Note: the PDK is modified. The flow below ran on IHP SG13G2 with a modified .lib file, in which the cells' delays, pin capacitances and power were randomly rescaled. The results are therefore not those of the original IHP SG13G2. The other PDK files (.lef, .gds, wire RC) are unchanged.

[config.mk]
export PLATFORM = ihp-sg13g2
export DESIGN_NAME = gpio_in_conditioner
export DESIGN_NICKNAME = d
export VERILOG_FILES = /design/src/rtl/gpio_in_conditioner.sv
export SDC_FILE = /design/constraint.sdc
export NUM_CORES = 1
export LEC_CHECK = 0
export BUFFER_PORTS_ARGS = -buffer_cell sg13g2_buf_2
export CAP_MARGIN = 30
export CORE_MARGIN = 17
export CORE_UTILIZATION = 46
export DETAILED_ROUTE_END_ITERATION = 10
export GPL_ROUTABILITY_DRIVEN = 0
export GPL_TIMING_DRIVEN = 0
export LIB_FILES = /design/modified/sg13g2_stdcell_typ_1p20V_25C.lib
export PLACE_DENSITY = 0.66
export SLEW_MARGIN = 20
export SYNTH_ARGS = -nofsm -noshare
export SYNTH_HDL_FRONTEND = slang
export SYNTH_SLANG_ARGS = --single-unit
[constraint.sdc]
create_clock -name clk_sys_i -period 2.2 [get_ports clk_sys_i]
set_clock_uncertainty 0.2 [all_clocks]
set_input_delay 0.11 -clock clk_sys_i [delete_from_list [all_inputs] [get_ports clk_sys_i]]
set_output_delay 0.11 -clock clk_sys_i [all_outputs]
set_load 0.02 [all_outputs]
[src/rtl/gpio_in_conditioner.sv]
// Purpose: per-channel GPIO input conditioning: sync, polarity fix, debounce, edge detect, sticky flags, irq.
// Latency: val_o follows a stable pin SyncStages+DebounceCycles clocks after capture (SyncStages+1 in bypass).
// Backpressure: none; free-running per-cycle pipeline, edges are held in sticky flags until cleared.
module gpio_in_conditioner #(
  parameter int              NumCh          = 16,
  parameter int              SyncStages     = 2,
  parameter int              DebounceCycles = 40000,
  parameter logic [NumCh-1:0] InvertMask    = '1,
  parameter int              CntWidth       = $clog2(DebounceCycles + 1)
) (
  input  logic             clk_sys_i,
  input  logic             rst_sys_ni,
  input  logic [NumCh-1:0] pins_i,
  input  logic [NumCh-1:0] debounce_en_i,
  input  logic [NumCh-1:0] rise_en_i,
  input  logic [NumCh-1:0] fall_en_i,
  input  logic [NumCh-1:0] clr_i,
  input  logic [NumCh-1:0] irq_en_i,
  output logic [NumCh-1:0] val_o,
  output logic [NumCh-1:0] rise_o,
  output logic [NumCh-1:0] fall_o,
  output logic [NumCh-1:0] sticky_o,
  output logic             irq_o
);

  // Terminal count: reaching it on a mismatch cycle means DebounceCycles
  // consecutive mismatches have been seen, so the new level is accepted.
  localparam logic [CntWidth-1:0] CntLast = CntWidth'(DebounceCycles - 1);

  logic [NumCh-1:0]    r_sync [SyncStages];
  logic [CntWidth-1:0] r_cnt  [NumCh];
  logic [CntWidth-1:0] w_cnt_nxt [NumCh];
  logic [NumCh-1:0]    r_val;
  logic [NumCh-1:0]    r_rise;
  logic [NumCh-1:0]    r_fall;
  logic [NumCh-1:0]    r_sticky;
  logic [NumCh-1:0]    w_s;
  logic [NumCh-1:0]    w_val_nxt;
  logic [NumCh-1:0]    w_sticky_nxt;

  // Synchroniser chain; resetting to InvertMask makes the corrected level 0.
  always_ff @(posedge clk_sys_i or negedge rst_sys_ni) begin
    if (!rst_sys_ni) begin
      for (int i = 0; i < SyncStages; i++) begin
        r_sync[i] <= InvertMask;
      end
    end else begin
      r_sync[0] <= pins_i;
      for (int i = 1; i < SyncStages; i++) begin
        r_sync[i] <= r_sync[i-1];
      end
    end
  end

  // Polarity-corrected synchronised level; the only input to the debouncer.
  assign w_s = r_sync[SyncStages-1] ^ InvertMask;

  // Debounce decision per channel: a matching cycle restarts the count, the
  // DebounceCycles-th consecutive mismatch accepts the new level.
  always_comb begin
    w_val_nxt = r_val;
    for (int i = 0; i < NumCh; i++) begin
      w_cnt_nxt[i] = '0;
      if (!debounce_en_i[i]) begin
        w_val_nxt[i] = w_s[i];
      end else if (w_s[i] != r_val[i]) begin
        if (r_cnt[i] == CntLast) begin
          w_val_nxt[i] = w_s[i];
        end else begin
          w_cnt_nxt[i] = r_cnt[i] + CntWidth'(1);
        end
      end
    end
  end

  // Set beats clear so an edge landing on the clear cycle is never lost.
  assign w_sticky_nxt = (r_sticky & ~clr_i) | (r_rise & rise_en_i) | (r_fall & fall_en_i);

  // Debounce counters, one per channel with no sharing.
  always_ff @(posedge clk_sys_i or negedge rst_sys_ni) begin
    if (!rst_sys_ni) begin
      for (int i = 0; i < NumCh; i++) begin
        r_cnt[i] <= '0;
      end
    end else begin
      for (int i = 0; i < NumCh; i++) begin
        r_cnt[i] <= w_cnt_nxt[i];
      end
    end
  end

  // Level, edge pulses and sticky flags; pulses coincide with the first
  // cycle the new level is visible.
  always_ff @(posedge clk_sys_i or negedge rst_sys_ni) begin
    if (!rst_sys_ni) begin
      r_val    <= '0;
      r_rise   <= '0;
      r_fall   <= '0;
      r_sticky <= '0;
    end else begin
      r_val    <= w_val_nxt;
      r_rise   <= w_val_nxt & ~r_val;
      r_fall   <= ~w_val_nxt & r_val;
      r_sticky <= w_sticky_nxt;
    end
  end

  assign val_o    = r_val;
  assign rise_o   = r_rise;
  assign fall_o   = r_fall;
  assign sticky_o = r_sticky;
  // Combinational so masking takes effect immediately without touching sticky.
  assign irq_o    = |(r_sticky & irq_en_i);

endmodule
[ihp-sg13g2_excerpts/config.mk]
# From ihp-sg13g2/config.mk (excerpt)
# A value set with ?= is a default, which the design's own settings replace.
export DONT_USE_CELLS += \
sg13g2_lgcp_1 \
sg13g2_sighold \
sg13g2_slgcp_1 \
sg13g2_dfrbp_2
export IO_PLACER_V ?= Metal2
export IO_PLACER_H ?= Metal3
export MIN_ROUTING_LAYER    ?= Metal2
export MAX_ROUTING_LAYER    ?= Metal5
[ihp-sg13g2_excerpts/tech.lef]
# From ihp-sg13g2/lef/sg13g2_tech.lef (excerpt)
LAYER Metal2
  TYPE ROUTING ;
  DIRECTION VERTICAL ;
  PITCH 0.48 ;
  WIDTH 0.20 ;
END Metal2
LAYER Metal3
  TYPE ROUTING ;
  DIRECTION HORIZONTAL ;
  PITCH 0.42 ;
  WIDTH 0.20 ;
END Metal3
LAYER Metal4
  TYPE ROUTING ;
  DIRECTION VERTICAL ;
  PITCH 0.48 ;
  WIDTH 0.20 ;
END Metal4
LAYER Metal5
  TYPE ROUTING ;
  DIRECTION HORIZONTAL ;
  PITCH 0.42 ;
  WIDTH 0.20 ;
END Metal5
# From ihp-sg13g2/lef/sg13g2_stdcell.lef (excerpt)
SITE CoreSite
  CLASS CORE ;
  SIZE 0.48 BY 3.78 ;
END CoreSite
[ihp-sg13g2_excerpts/setRC.tcl]
# From ihp-sg13g2/setRC.tcl (excerpt)
# Resistance in kohm and capacitance in pF, per um of wire. Final timing uses extracted values instead.
set_layer_rc -layer Metal2 -resistance 2.53519E-03 -capacitance 1.69121E-04
set_layer_rc -layer Metal3 -resistance 1.54329E-03 -capacitance 1.82832E-04
set_layer_rc -layer Metal4 -resistance 6.31424E-04 -capacitance 1.66454E-04
set_layer_rc -layer Metal5 -resistance 6.84051E-04 -capacitance 8.57431E-05
set_wire_rc -signal -resistance 2.07259E-03 -capacitance 1.73072E-04
set_wire_rc -clock -resistance 2.48603E-03 -capacitance 1.44812E-04
[ihp-sg13g2_excerpts/modified/cells.lib]
/* modified .lib: these are not the original PDK's values */
/* Excerpt of the modified library that the flow read. It holds, for a selection of cell families,
   the type with the most total area after synthesis of the first run. It also covers part of the
   worst setup path after synthesis of the first run. Some of that path's arcs have their delay
   table, with only the index points near the path's slews and loads. Of an arc's conditions, only
   those that set its delay on the path are kept. The other tables are samples, cut to their first
   index points. Everything else is left out. */
/* /design/modified/sg13g2_stdcell_typ_1p20V_25C.lib (modified) */
library (sg13g2_stdcell_typ_1p20V_25C) {
  delay_model : table_lookup;
  capacitive_load_unit (1,pf);
  leakage_power_unit : "1pW";
  time_unit : "1ns";
  voltage_unit : "1V";
  nom_voltage : 1.2;
  power_lut_template (POWER_7x7ds1) {
    variable_1 : input_transition_time;
    variable_2 : total_output_net_capacitance;
  }
  lu_table_template (TIMING_DELAY_7x7ds1) {
    variable_1 : input_net_transition;
    variable_2 : total_output_net_capacitance;
  }
  power_lut_template (passive_POWER_7x1ds1) {
    variable_1 : input_transition_time;
  }
  cell (sg13g2_a221oi_1) {
    area : 14.5152;
    cell_leakage_power : 74.1923;
    pin (Y) {
      direction : "output";
      function : "!((A1*A2)+(B1*B2)+C1)";
      max_capacitance : 0.3;
      timing () {
        related_pin : "A1";
        timing_sense : negative_unate;
        timing_type : combinational;
        cell_rise (TIMING_DELAY_7x7ds1) {
          index_1 ("0.0186, 0.0966");
          index_2 ("0.001, 0.0234");
          values ( \
            "0.154845, 0.445657", \
            "0.195949, 0.48981" \
          );
        }
      }
    }
    pin (A1) {
      direction : "input";
      capacitance : 0.00290722;
    }
    pin (A2) {
      direction : "input";
      capacitance : 0.00294242;
    }
    pin (B1) {
      direction : "input";
      capacitance : 0.00286604;
    }
    pin (B2) {
      direction : "input";
      capacitance : 0.00296018;
    }
    pin (C1) {
      direction : "input";
      capacitance : 0.00279878;
    }
  }
  cell (sg13g2_and2_1) {
    area : 9.072;
    cell_leakage_power : 130.73;
    pin (X) {
      direction : "output";
      function : "(A*B)";
      max_capacitance : 0.3;
    }
    pin (A) {
      direction : "input";
      capacitance : 0.00284767;
    }
    pin (B) {
      direction : "input";
      capacitance : 0.00284045;
    }
  }
  cell (sg13g2_and4_1) {
    area : 14.5152;
    pin (X) {
      direction : "output";
      function : "(A*B*C*D)";
      max_capacitance : 0.3;
      timing () {
        related_pin : "D";
        timing_sense : positive_unate;
        timing_type : combinational;
        cell_rise (TIMING_DELAY_7x7ds1) {
          index_1 ("0.0186, 0.0966");
          index_2 ("0.001, 0.0234, 0.039");
          values ( \
            "0.187156, 0.29817, 0.359176", \
            "0.224609, 0.336136, 0.396972" \
          );
        }
      }
    }
    pin (A) {
      direction : "input";
      capacitance : 0.00265414;
    }
    pin (B) {
      direction : "input";
      capacitance : 0.00279528;
    }
    pin (C) {
      direction : "input";
      capacitance : 0.00279013;
    }
    pin (D) {
      direction : "input";
      capacitance : 0.00279905;
    }
  }
  cell (sg13g2_buf_1) {
    area : 7.2576;
    cell_leakage_power : 79.4282;
    pin (X) {
      direction : "output";
      function : "A";
      max_capacitance : 0.3;
    }
    pin (A) {
      direction : "input";
      capacitance : 0.0026708;
    }
  }
  cell (sg13g2_buf_4) {
    area : 14.5152;
    pin (X) {
      direction : "output";
      function : "A";
      max_capacitance : 1.2;
      timing () {
        related_pin : "A";
        timing_sense : positive_unate;
        timing_type : combinational;
        cell_rise (TIMING_DELAY_7x7ds1) {
          index_1 ("0.0186, 0.0966, 0.174");
          index_2 ("0.001, 0.0936");
          values ( \
            "0.0829094, 0.171372", \
            "0.131698, 0.221544", \
            "0.166221, 0.258961" \
          );
        }
      }
    }
    pin (A) {
      direction : "input";
      capacitance : 0.00436854;
    }
  }
  cell (sg13g2_buf_8) {
    area : 23.5872;
    pin (X) {
      direction : "output";
      function : "A";
      max_capacitance : 2.4;
      timing () {
        related_pin : "A";
        timing_sense : positive_unate;
        timing_type : combinational;
        cell_rise (TIMING_DELAY_7x7ds1) {
          index_1 ("0.0186, 0.0966, 0.174");
          index_2 ("0.001, 0.1872");
          values ( \
            "0.0653684, 0.150592", \
            "0.109604, 0.196203", \
            "0.138383, 0.22728" \
          );
        }
      }
    }
    pin (A) {
      direction : "input";
      capacitance : 0.0101076;
    }
  }
  cell (sg13g2_dfrbpq_1) {
    area : 48.9888;
    cell_leakage_power : 270.573;
    pin (Q) {
      direction : "output";
      function : "IQ";
      max_capacitance : 0.3;
      timing () {
        related_pin : "CLK";
        timing_sense : non_unate;
        timing_type : rising_edge;
        cell_rise (TIMING_DELAY_7x7ds1) {
          index_1 ("0.0186, 0.0966");
          index_2 ("0.001, 0.0234");
          values ( \
            "0.162564, 0.230418", \
            "0.201638, 0.27009" \
          );
        }
      }
    }
    pin (CLK) {
      direction : "input";
      capacitance : 0.0034621;
      internal_power () {
        rise_power (passive_POWER_7x1ds1) {
          index_1 ("0.0186, 0.0966, 0.174");
          values ( \
            "0.0135876, 0.0131124, 0.0131449" \
          );
        }
      }
    }
    pin (D) {
      direction : "input";
      capacitance : 0.00177452;
    }
    pin (RESET_B) {
      direction : "input";
      capacitance : 0.00635832;
    }
    ff (IQ,IQN) {
      clear : "RESET_B'";
      clocked_on : "CLK";
      next_state : "D";
    }
  }
  cell (sg13g2_inv_1) {
    area : 5.4432;
    cell_leakage_power : 56.7029;
    pin (Y) {
      direction : "output";
      function : "!(A)";
      max_capacitance : 0.3;
      timing () {
        related_pin : "A";
        timing_sense : negative_unate;
        timing_type : combinational;
        cell_rise (TIMING_DELAY_7x7ds1) {
          index_1 ("0.0186, 0.0966, 0.174");
          index_2 ("0.001, 0.0234, 0.039");
          values ( \
            "0.0304358, 0.125647, 0.189643", \
            "0.0589534, 0.188521, 0.255066", \
            "0.0731998, 0.238324, 0.312631" \
          );
        }
      }
    }
    pin (A) {
      direction : "input";
      capacitance : 0.00272408;
    }
  }
  cell (sg13g2_mux2_1) {
    area : 18.144;
    cell_leakage_power : 133.023;
    pin (X) {
      direction : "output";
      function : "(!S*A0)+(S*A1)";
      max_capacitance : 0.3;
      timing () {
        related_pin : "S";
        timing_sense : negative_unate;
        timing_type : combinational;
        when : "(A0 * !A1)";
        cell_fall (TIMING_DELAY_7x7ds1) {
          index_1 ("0.0966, 0.174");
          index_2 ("0.001, 0.0234, 0.039");
          values ( \
            "0.251108, 0.347476, 0.400399", \
            "0.282168, 0.378363, 0.431504" \
          );
        }
      }
    }
    pin (A0) {
      direction : "input";
      capacitance : 0.0040596;
    }
    pin (A1) {
      direction : "input";
      capacitance : 0.00421153;
    }
    pin (S) {
      direction : "input";
      capacitance : 0.00737345;
    }
  }
  cell (sg13g2_nand3_1) {
    area : 9.072;
    pin (Y) {
      direction : "output";
      function : "!(A*B*C)";
      max_capacitance : 0.3;
      timing () {
        related_pin : "C";
        timing_sense : negative_unate;
        timing_type : combinational;
        cell_fall (TIMING_DELAY_7x7ds1) {
          index_1 ("0.0186, 0.0966");
          index_2 ("0.001, 0.0234");
          values ( \
            "0.0605802, 0.204064", \
            "0.0878665, 0.237189" \
          );
        }
      }
    }
    pin (A) {
      direction : "input";
      capacitance : 0.0037725;
    }
    pin (B) {
      direction : "input";
      capacitance : 0.00394243;
    }
    pin (C) {
      direction : "input";
      capacitance : 0.00390271;
    }
  }
  cell (sg13g2_nand4_1) {
    area : 10.8864;
    cell_leakage_power : 61.3531;
    pin (Y) {
      direction : "output";
      function : "!(A*B*C*D)";
      max_capacitance : 0.3;
    }
    pin (A) {
      direction : "input";
      capacitance : 0.00376105;
    }
    pin (B) {
      direction : "input";
      capacitance : 0.00394355;
    }
    pin (C) {
      direction : "input";
      capacitance : 0.00396808;
    }
    pin (D) {
      direction : "input";
      capacitance : 0.00392914;
    }
  }
  cell (sg13g2_nor2_1) {
    area : 7.2576;
    cell_leakage_power : 51.4126;
    pin (Y) {
      direction : "output";
      function : "!(A+B)";
      max_capacitance : 0.3;
      timing () {
        related_pin : "A";
        timing_sense : negative_unate;
        timing_type : combinational;
        cell_rise (TIMING_DELAY_7x7ds1) {
          index_1 ("0.0186, 0.0966");
          index_2 ("0.001, 0.0234, 0.039");
          values ( \
            "0.0570491, 0.235167, 0.357267", \
            "0.0892304, 0.277494, 0.400005" \
          );
        }
      }
      internal_power () {
        related_pin : "B";
        rise_power (POWER_7x7ds1) {
          index_1 ("0.0186, 0.0966, 0.174");
          index_2 ("0.001, 0.0234");
          values ( \
            "0.00143851, 0.00170757", \
            "0.00138479, 0.00154445", \
            "0.00148402, 0.00153021" \
          );
        }
      }
    }
    pin (A) {
      direction : "input";
      capacitance : 0.00304068;
    }
    pin (B) {
      direction : "input";
      capacitance : 0.00291906;
    }
  }
  cell (sg13g2_o21ai_1) {
    area : 9.072;
    cell_leakage_power : 119.042;
    pin (Y) {
      direction : "output";
      function : "!((A1+A2)*B1)";
      max_capacitance : 0.3;
      timing () {
        related_pin : "A1";
        timing_sense : negative_unate;
        timing_type : combinational;
        cell_rise (TIMING_DELAY_7x7ds1) {
          index_1 ("0.0186, 0.0966, 0.174");
          index_2 ("0.001, 0.0234");
          values ( \
            "0.0621626, 0.207973", \
            "0.0886739, 0.23811", \
            "0.105912, 0.263901" \
          );
        }
      }
    }
    pin (A1) {
      direction : "input";
      capacitance : 0.00455159;
    }
    pin (A2) {
      direction : "input";
      capacitance : 0.00450981;
    }
    pin (B1) {
      direction : "input";
      capacitance : 0.004333;
    }
  }
  cell (sg13g2_or4_1) {
    area : 14.5152;
    cell_leakage_power : 106.734;
    pin (X) {
      direction : "output";
      function : "(A+B+C+D)";
      max_capacitance : 0.3;
      timing () {
        related_pin : "A";
        timing_sense : positive_unate;
        timing_type : combinational;
        cell_rise (TIMING_DELAY_7x7ds1) {
          index_1 ("0.0186, 0.0966");
          index_2 ("0.001, 0.0234, 0.039");
          values ( \
            "0.0641725, 0.130331, 0.172307", \
            "0.105098, 0.171112, 0.213102" \
          );
        }
      }
    }
    pin (A) {
      direction : "input";
      capacitance : 0.00287251;
    }
    pin (B) {
      direction : "input";
      capacitance : 0.00277184;
    }
    pin (C) {
      direction : "input";
      capacitance : 0.00273547;
    }
    pin (D) {
      direction : "input";
      capacitance : 0.00264434;
    }
  }
  cell (sg13g2_xnor2_1) {
    area : 14.5152;
    cell_leakage_power : 112.965;
    pin (Y) {
      direction : "output";
      function : "!(A^B)";
      max_capacitance : 0.3;
      timing () {
        related_pin : "A";
        timing_sense : non_unate;
        timing_type : combinational;
        cell_rise (TIMING_DELAY_7x7ds1) {
          index_1 ("0.0186, 0.0966, 0.174");
          index_2 ("0.001, 0.0234, 0.039");
          values ( \
            "0.0603797, 0.206921, 0.306745", \
            "0.090951, 0.242627, 0.342856", \
            "0.109942, 0.273467, 0.374562" \
          );
        }
      }
      internal_power () {
        related_pin : "B";
        rise_power (POWER_7x7ds1) {
          index_1 ("0.0186, 0.0966");
          index_2 ("0.001, 0.0234, 0.039");
          values ( \
            "0.00859103, 0.00855533, 0.00836042", \
            "0.00822687, 0.00839713, 0.00835575" \
          );
        }
      }
    }
    pin (A) {
      direction : "input";
      capacitance : 0.00668993;
    }
    pin (B) {
      direction : "input";
      capacitance : 0.00605509;
    }
  }
}
The following results are with the modified .lib, not the original.
* The excerpt's cells in the synthesized netlist of the first run *
cells by type
  library cell      count  area of all instances (um^2)
  dfrbpq_1          352    17244.1
  xnor2_1           161    2336.9
  nor2_1            273    1981.3
  nand4_1           80     870.9
  nand3_1           70     635.0
  and2_1            49     444.5
  inv_1             78     424.6
  buf_1             56     406.4
  o21ai_1           35     317.5
  buf_8             13     306.6
  mux2_1            16     290.3
  a221oi_1          16     232.2
  or4_1             15     217.7
  and4_1            13     188.7
  buf_4             1      14.5
  other types (15)  402    4263.5
  all cells         1630   30175.0

* Cell delays on the worst setup path before layout of the first run *
No wires, ideal clock.

start of the path
  path kind = reg-to-reg
  launch clock arrival = 0.0000 ns

arc by arc
  library cell  timing arc  transitions  slew at the input (ns)  fanout  load (pF)  arc delay (ns)  output arrival (ns)
  dfrbpq_1      CLK->Q      rise->rise   0.0000                  1       0.0103     0.1813          0.1813
  buf_8         A->X        rise->rise   0.0549                  6       0.0242     0.0966          0.2779
  and4_1        D->X        rise->rise   0.0318                  1       0.0046     0.2111          0.4890
  buf_4         A->X        rise->rise   0.0608                  4       0.0183     0.1259          0.6149
  nand3_1       C->Y        rise->fall   0.0434                  3       0.0149     0.1593          0.7742
  o21ai_1       A1->Y       fall->rise   0.1606                  3       0.0132     0.1884          0.9626
  mux2_1        S->X        rise->fall   0.1611                  1       0.0018     0.2804          1.2430

end of the path
  arrival time = 1.2430 ns
  data required time = 1.8662 ns
  path slack = 0.6231 ns

The following results are with the modified .lib, not the original.
==> results.txt, run 1 <==
The run finished with clean final reports. The remaining antenna violation count after routing came out at 0. The final clock period utilization by the worst path came out at 86.2%. In the post-synthesis netlist, the biggest area contributors are sg13g2_dfrbpq_1 57%, sg13g2_xnor2_1 7.7%, sg13g2_nor2_1 6.6%. The sequential cells in the finished layout cover a total of 17,200 µm². Using the TritonRoute via totals, the vias-per-cell ratio works out to 6.00. The worst-case clock buffer depth is 3. The number of antenna diodes in the final layout is 0. Across the run, the number of max-cap violations was 0.

The number of antenna violations at the first check in global routing is 0. Global routing used 7.55% of the available tracks. For this design the top-level I/O count stands at 163. The number of setup buffers added after CTS came out at 0.

Clock tree synthesis selected as its root buffer the cell sg13g2_buf_8. The initial detailed-routing violation count came out at 590. After floorplanning, the core was sized to cover 64,800 µm². The final setup slack of the worst path came out at 304 ps. The clock latency at the later pin of the worst-skew pair came out at ~400 ps. The number of placed instances, taps included, is 1,875.

Each instance of the synthesized netlist takes up on average 18.5 µm². The well-tap cell count is 0. The number of failing setup endpoints in the final timing report is 0. The worst IR drop on VDD came out at 6.28 mV. The total grt overflow came out at 0. Counting every instance in the synthesized netlist gives 1,630. The fraction of synthesized cell area taken by the top area cell type came out at 57.1%. STA classifies the critical path endpoint as an output pin.

The max-slew violation count came out at 0. The non-filler instance count after layout came out at 1,997. TritonCTS built the clock tree. The vertical die dimension came out at 290 µm.

The worst setup path is of the register to output pin kind. Data arrives at the worst endpoint at ~1600 ps. The switching power share of the total came out at 16.4%. The first-pass GRT wire length is 79,200 µm. The H-tree was split into 3 levels. The wire length on Metal4 came out at roughly 800 µm. Setup repair after global routing left no endpoint under its margin.

Summing all multi-input logic gate instances after layout gives 11,600 µm². The via count came out at 12.0k. The clock network is responsible for 27.6% of the overall power. The area enclosed by the die boundary came out at 84,200 µm². The maximum clock rate is about 530 MHz.

The number of fill cells in the layout is 3,344. The total power draw came out at 16,100 µW. For this block, wires on Metal2 add up to 27,400 µm. The top cell types in the final layout, fill and taps aside, are 351 x sg13g2_dfrbpq_1, 273 x sg13g2_nor2_1, 177 x sg13g2_buf_2.

The power density of the placed cells came out at ~450 nW/µm². The portion of total power attributed to combinational logic came out at 4.4%. Relative to the synthesized area, the layout overhead comes to 18.3%. The net switching power of the design came out at between 2000 and 3000 µW. The initial core utilization is between 40% and 50%. The internal cell power is 13,500 µW. The library cell used most frequently in the layout, excluding fill and tap cells, is sg13g2_dfrbpq_1. The number of storage elements in the synthesis netlist came out at 352.

The remaining design rule violation count came out at 0. The number of max-fanout violations in the final report came out at 0. The largest single stage delay on the critical path is 430 ps.

The clock buffer count from CTS is 53. Traced cell by cell, the critical path runs through a22oi_1 -> nand4_1 -> or2_1 -> buf_2. The most used flip-flop cell after synthesis is sg13g2_dfrbpq_1. The type of element launching the critical path is a register. The floorplan die width is 290 µm. The required time at the worst-slack endpoint is 1890 ps. The count of endpoints failing hold in the final timing report came out at 0. The area of all placed cells without fillers is 35,700 µm². The total negative slack is 0 ps.

The number of buffers added on ports came out at around 160. The biggest fanout along the worst timing path came out at 3. The aggregate routed wire length is 49,000 µm. Entering global routing, the biggest net connects 9 pins. In the final design database the tool counted 2,093 nets. The number of warning messages in the yosys log came out at 1. The clock sink count came out at 352.

The transition time at the pin with the least slew margin is 485 ps. The number of nets in the synthesized netlist is 1,728. Timing analysis after detailed placement gives a worst setup slack of 278 ps. The cell area after technology mapping is 30,200 µm². The tightest min-delay check is of the register to register type. The number of distinct library cell variants in the gate-level netlist after synthesis is 30.

The cell taking the most area after synthesis is sg13g2_dfrbpq_1. The master of the slowest instance on the critical path is sg13g2_a22oi_1. The routed design uses 20,700 µm of Metal3 wire. The number of global-route vias before repair is about 12k. Detailed placement ended at an HPWL of 35,100 µm. The relative contribution of sequential cells to total power came out at 68.0%. After clock tree synthesis, the clock-pin slew on the worst setup and hold paths is 30 ps. Summing the sequential cell areas from Yosys gives ~57% of the chip area.

The site row count is 67. The clock period minus worst slack came out at 1900 ps. The number of detailed-route iterations in the first pass is 5.

The placed standard-cell area came out at around 32,000 µm². The static leakage came out at 1.54 µW. The fraction of final layout cells sized beyond drive strength 1 is 12.8%.

The worst max-slew margin expressed relative to the limit is 80.7%. The average wire length per cell after detail routing came out at between 20 and 25 µm.
## area by class of cell
cell class                 instances  share of cell area [%]
multi-input combinational       1115                    32.6
buffer                            85                    2.42
inverter                          78                    1.19
timing repair buffer             310                    8.78
clock buffer                      57                    6.69
sequential                       352                    48.3
## stage by stage
step                utilization [%]  hold slack [ps]
floorplan                         -            -27.2
global placement               48.8            -6.61
detailed placement             49.8            -6.97
CTS                            55.1             2.29
global route                   55.1             2.76
finish                         55.1             1.87
## path summary, 6_finish.rpt
kind,slack (ps),endpoint,start,depth (start not counted)
min in group asynchronous,230,val_o[12],rst_sys_ni,3
setup reg to reg,460,r_cnt[254],r_cnt[240],6
hold reg to reg,2,r_sync[7],r_sync[23],0
setup / recovery,300,irq_o,sticky_o[14],4
hold / removal,2,r_sync[7],r_sync[23],0
max in group asynchronous,770,r_cnt[117],rst_sys_ni,5
## sequential cells by signal, indices dropped and copies added, names as in the netlist
signal,cells
fall_o,16
r_cnt,256
r_sync,32
rise_o,16
sticky_o,16
val_o,16
## critical path, delay by kind of cell (launching register included)
family | cells | cell delay, ps
buf+inv | 1 | 130
simple gates | 2 | 370
compound gates | 1 | 430
flops | 1 | 240
## power by group through the flow
stage	combinational [µW]	clock (µW)	sequential, µW
after CTS	721	4530	11000
final	712	4450	11000
after floorplan	279	0	11100
after detailed placement	652	0	11100
after global routing	794	4750	11000
after global placement	606	0	11300
## Yosys cell counts, drive strengths merged (17+ instances only)
cell and n:
and2 49, buf 85, dfrbpq 352, inv 78
nand2 73, nand3 70, nand4 80, nor2 273
nor2b 48, nor3 41, nor4 69, o21ai 35
or3 17, xnor2 161, xor2 86
## per-layer routing
layer   share of wire, %  vias up  global-route usage [%]
Metal5                 0        -                       0
Metal2                56     5389                    19.2
Metal1                 -     6477                       -
Metal4               1.6        0                   0.162
Metal3                42      108                    11.6
## cells by family after synthesis
group / synth area share (%)
XOR/XNOR: 11.9
buffers and inverters: 4.27
multiplexers: 0.962
AND/OR/NAND/NOR: 23.1
AO/OA/AOI/OAI: 2.66
flip-flops: 57.1
## what timing repair did
item	4_1_cts	5_1_grt
resized for setup	0	1
hold endpoints to repair	217	0
setup endpoints to repair	0	1
hold buffers	65	0
Power figures use the tool's default switching activity.
==> run 2: changes to the inputs <==
--- a/config.mk
+++ b/config.mk
@@ -13,7 +13,7 @@
 export GPL_ROUTABILITY_DRIVEN = 0
 export GPL_TIMING_DRIVEN = 0
 export LIB_FILES = /design/modified/sg13g2_stdcell_typ_1p20V_25C.lib
-export PLACE_DENSITY = 0.66
+export PLACE_DENSITY = 0.74
 export SLEW_MARGIN = 20
 export SYNTH_ARGS = -nofsm -noshare
 export SYNTH_HDL_FRONTEND = slang
The following results are with the modified .lib, not the original.
==> results.txt, run 2 (same netlist as run 1, synthesis figures left out) <==
The most common cell after layout, fill and taps aside is sg13g2_dfrbpq_1 (unchanged). Ordered cell list for the critical path: a22oi_1 -> nand4_1 -> or2_1 -> buf_2 (unchanged). The clock transition at the registers of the reported paths is 30 ps (about the same). Highest-count cells in the layout ignoring fill and taps: 351 x sg13g2_dfrbpq_1, 273 x sg13g2_nor2_1, 177 x sg13g2_buf_2 (unchanged).

The highest routing layer actually used is Metal4 (unchanged). The half-perimeter wire length after detailed placement came out at 35,400 µm (was 35,100 µm). The max-slew violation count is 0 (unchanged). The final clock period utilization by the worst path came out at 95.9% (was 86.2%). The clock buffer count from CTS is 53 (unchanged). The number of flip-flops in the largest register came out at 256 (unchanged). The largest stage delay on the critical path is 480 ps (was 430 ps). The CTS tree is done (unchanged). The floorplan die width came out at 290 µm (unchanged). The remaining design rule violation count is 0 (unchanged). The via count came out at 12.1k (was 12.0k). The first-pass GRT wire length came out at 79,300 µm (was 79,200 µm).

The number of fill cells in the layout came out at 3,341 (was 3,344). The transition time at the pin with the least slew margin came out at 491 ps (was 485 ps). The maximum number of pins on one net before global-route repair is 9 (unchanged). The initial detailed-routing violation count came out at 567 (was 590). The final core area utilization came out at 55.1% (about the same). The initial core utilization is 46.6% (unchanged).

The master of the slowest instance on the critical path was sg13g2_nand4_1 (was sg13g2_a22oi_1). The overall routing resource usage is 7.53% (was 7.55%). The Metal3 wire length is 20,500 µm (was 20,700 µm). The type of the most critical hold path was register to register (unchanged).

The site row count is 67 (unchanged). The total grt overflow came out at 0 (unchanged). The required time at the worst-slack endpoint came to 1890 ps (about the same). The biggest fanout along the worst timing path is 3 (unchanged). The post-placement setup slack came out at 186 ps (was 278 ps).

The count of endpoints failing hold in the final timing report came to 0 (unchanged). The clock period minus worst slack came to 2110 ps (was 1900 ps). The vertical die dimension came out at 290 µm (unchanged). The average wire length per cell after detail routing was 24.5 µm (about the same).

The number of antenna repair diodes was 0 (unchanged). The number of failing setup endpoints in the final timing report came out at 0 (unchanged). The area inside the core boundary is 64,800 µm² (unchanged). The sort of element at the end of the critical path is an output pin (unchanged). The relative area change from synthesis to final layout came out at 18.3% (about the same).

The clock tree root driver cell is sg13g2_buf_8 (unchanged). The static leakage came out at 1.53 µW (was 1.54 µW). The number of antenna violations at the first check in global routing is 0 (unchanged). The most flop-heavy register is r_cnt (unchanged). The signal arrival time at the worst endpoint is 1800 ps (was 1590 ps). Run status: completed (unchanged). The well-tap cell count came out at 0 (unchanged). The final net count came out at 2,093 (unchanged). The number of instances in the placed design came out at 1,874 (was 1,875).

The number of buffers added on ports is 162 (unchanged). The number of top-level pins is 163 (unchanged). The fraction of final layout cells sized beyond drive strength 1 came out at 12.8% (unchanged).

The kind of cell adding the most delay to the critical path is simple AND/OR/NAND/NOR gates (was compound AO/OA/AOI/OAI gates). The depth of the CTS H-tree is 3 (unchanged). The remaining antenna violation count after routing is 0 (unchanged). The worst IR drop on VDD came out at 13.7 mV (was 6.28 mV). The type of element launching the critical path is a register (unchanged). The non-filler instance count after layout is 1,997 (unchanged). The clock latency at the later pin of the worst-skew pair came out at 410 ps (about the same). The power density of the placed cells is 451 nW/µm² (was 452 nW/µm²). The worst-case clock buffer depth came to 3 (unchanged). The final setup slack of the worst path is 89.6 ps (was 304 ps). The number of global-route vias before repair was 12.5k (was 12.4k). The clock sink count came out at 352 (unchanged). The Metal2 routed wirelength after detailed routing is 27,800 µm (was 27,400 µm). The max-capacitance violation count came out at 0 (unchanged).

The number of detailed-route iterations in the first pass was 4 (was 5). Biggest registers after layout: r_cnt: 256 flops, r_sync: 32 flops (unchanged). Unrepaired setup endpoints after global routing: yes (was no). The vias per cell came out at 6.08 (was 6.00). The worst max-slew margin expressed relative to the limit came out at 80.4% (was 80.7%).

The number of max-fanout violations in the final report is 0 (unchanged). The kind of critical path is register to output pin (unchanged). The area enclosed by the die boundary was 84,200 µm² (unchanged). The wire length on Metal4 was 737 µm (was 778 µm). The total power draw is 16,100 µW (about the same).

The aggregate routed wire length came to 49,000 µm (about the same). The maximum clock rate came to 474 MHz (was 528 MHz). The number of buffer and inverter instances along the worst setup path was 1 (unchanged).
==> run 2: cell types whose count changed in the layout (fill, tap and decap cells not counted), sizes merged <==
cell / previous run / this run
buf: 387 / 386
dlygate4sd3: 65 / 66
==> run 2: where the power goes <==
group	internal, µW	total (µW)	switching [µW]
logic	281	709	428
registers	10900	11000	108
clock network	2340	4440	2100
total	13500	16100	2630
==> run 2: cell type report <==
| class | count | area, µm² | share of cell area (%) |
|---|---|---|---|
| timing repair buffer | 310 | 3140 | 8.80 |
| inverter | 78 | 425 | 1.19 |
| clock buffer | 57 | 2390 | 6.69 |
| buffer | 85 | 864 | 2.42 |
| sequential | 352 | 17200 | 48.3 |
| multi-input combinational | 1115 | 11600 | 32.6 |
==> run 2: path summary, 6_finish.rpt <==
kind / startpoint / end / slack (ps) / depth (start not counted)
max in group asynchronous: rst_sys_ni / r_cnt[105] / 270 / 7
worst min-delay path: r_sync[30] / r_sync[14] / 2 / 0
worst max register to register: r_cnt[176] / r_cnt[186] / 430 / 6
worst min register to register: r_sync[30] / r_sync[14] / 2 / 0
worst max-delay path: sticky_o[6] / irq_o / 90 / 4
min in group asynchronous: rst_sys_ni / r_cnt[9] / 420 / 3
==> run 2: repair_timing <==
item,in CTS,in global routing
endpoints found under the hold margin,218,0
hold buffers,66,0
gates resized for setup,0,1
setup endpoints to repair,1,1
pin swaps,0,0
setup buffers,0,0
==> run 2: metrics by stage <==
stage               TNS (ps)  hold slack [ps]  instance area, µm²
CTS                     -189             2.44               35700
global route            -275             4.56               35700
finish                     0             2.27               35700
detailed placement         0            -6.97               32200
floorplan                  0            -27.2               30200
global placement    -1446270            -7.45               31600
==> run 2: metal layers <==
metal	global-route usage, %	vias up
Metal1	-	6488
Metal2	19.6	5520
Metal3	11.4	132
Metal4	0.0507	0
Metal5	0	-
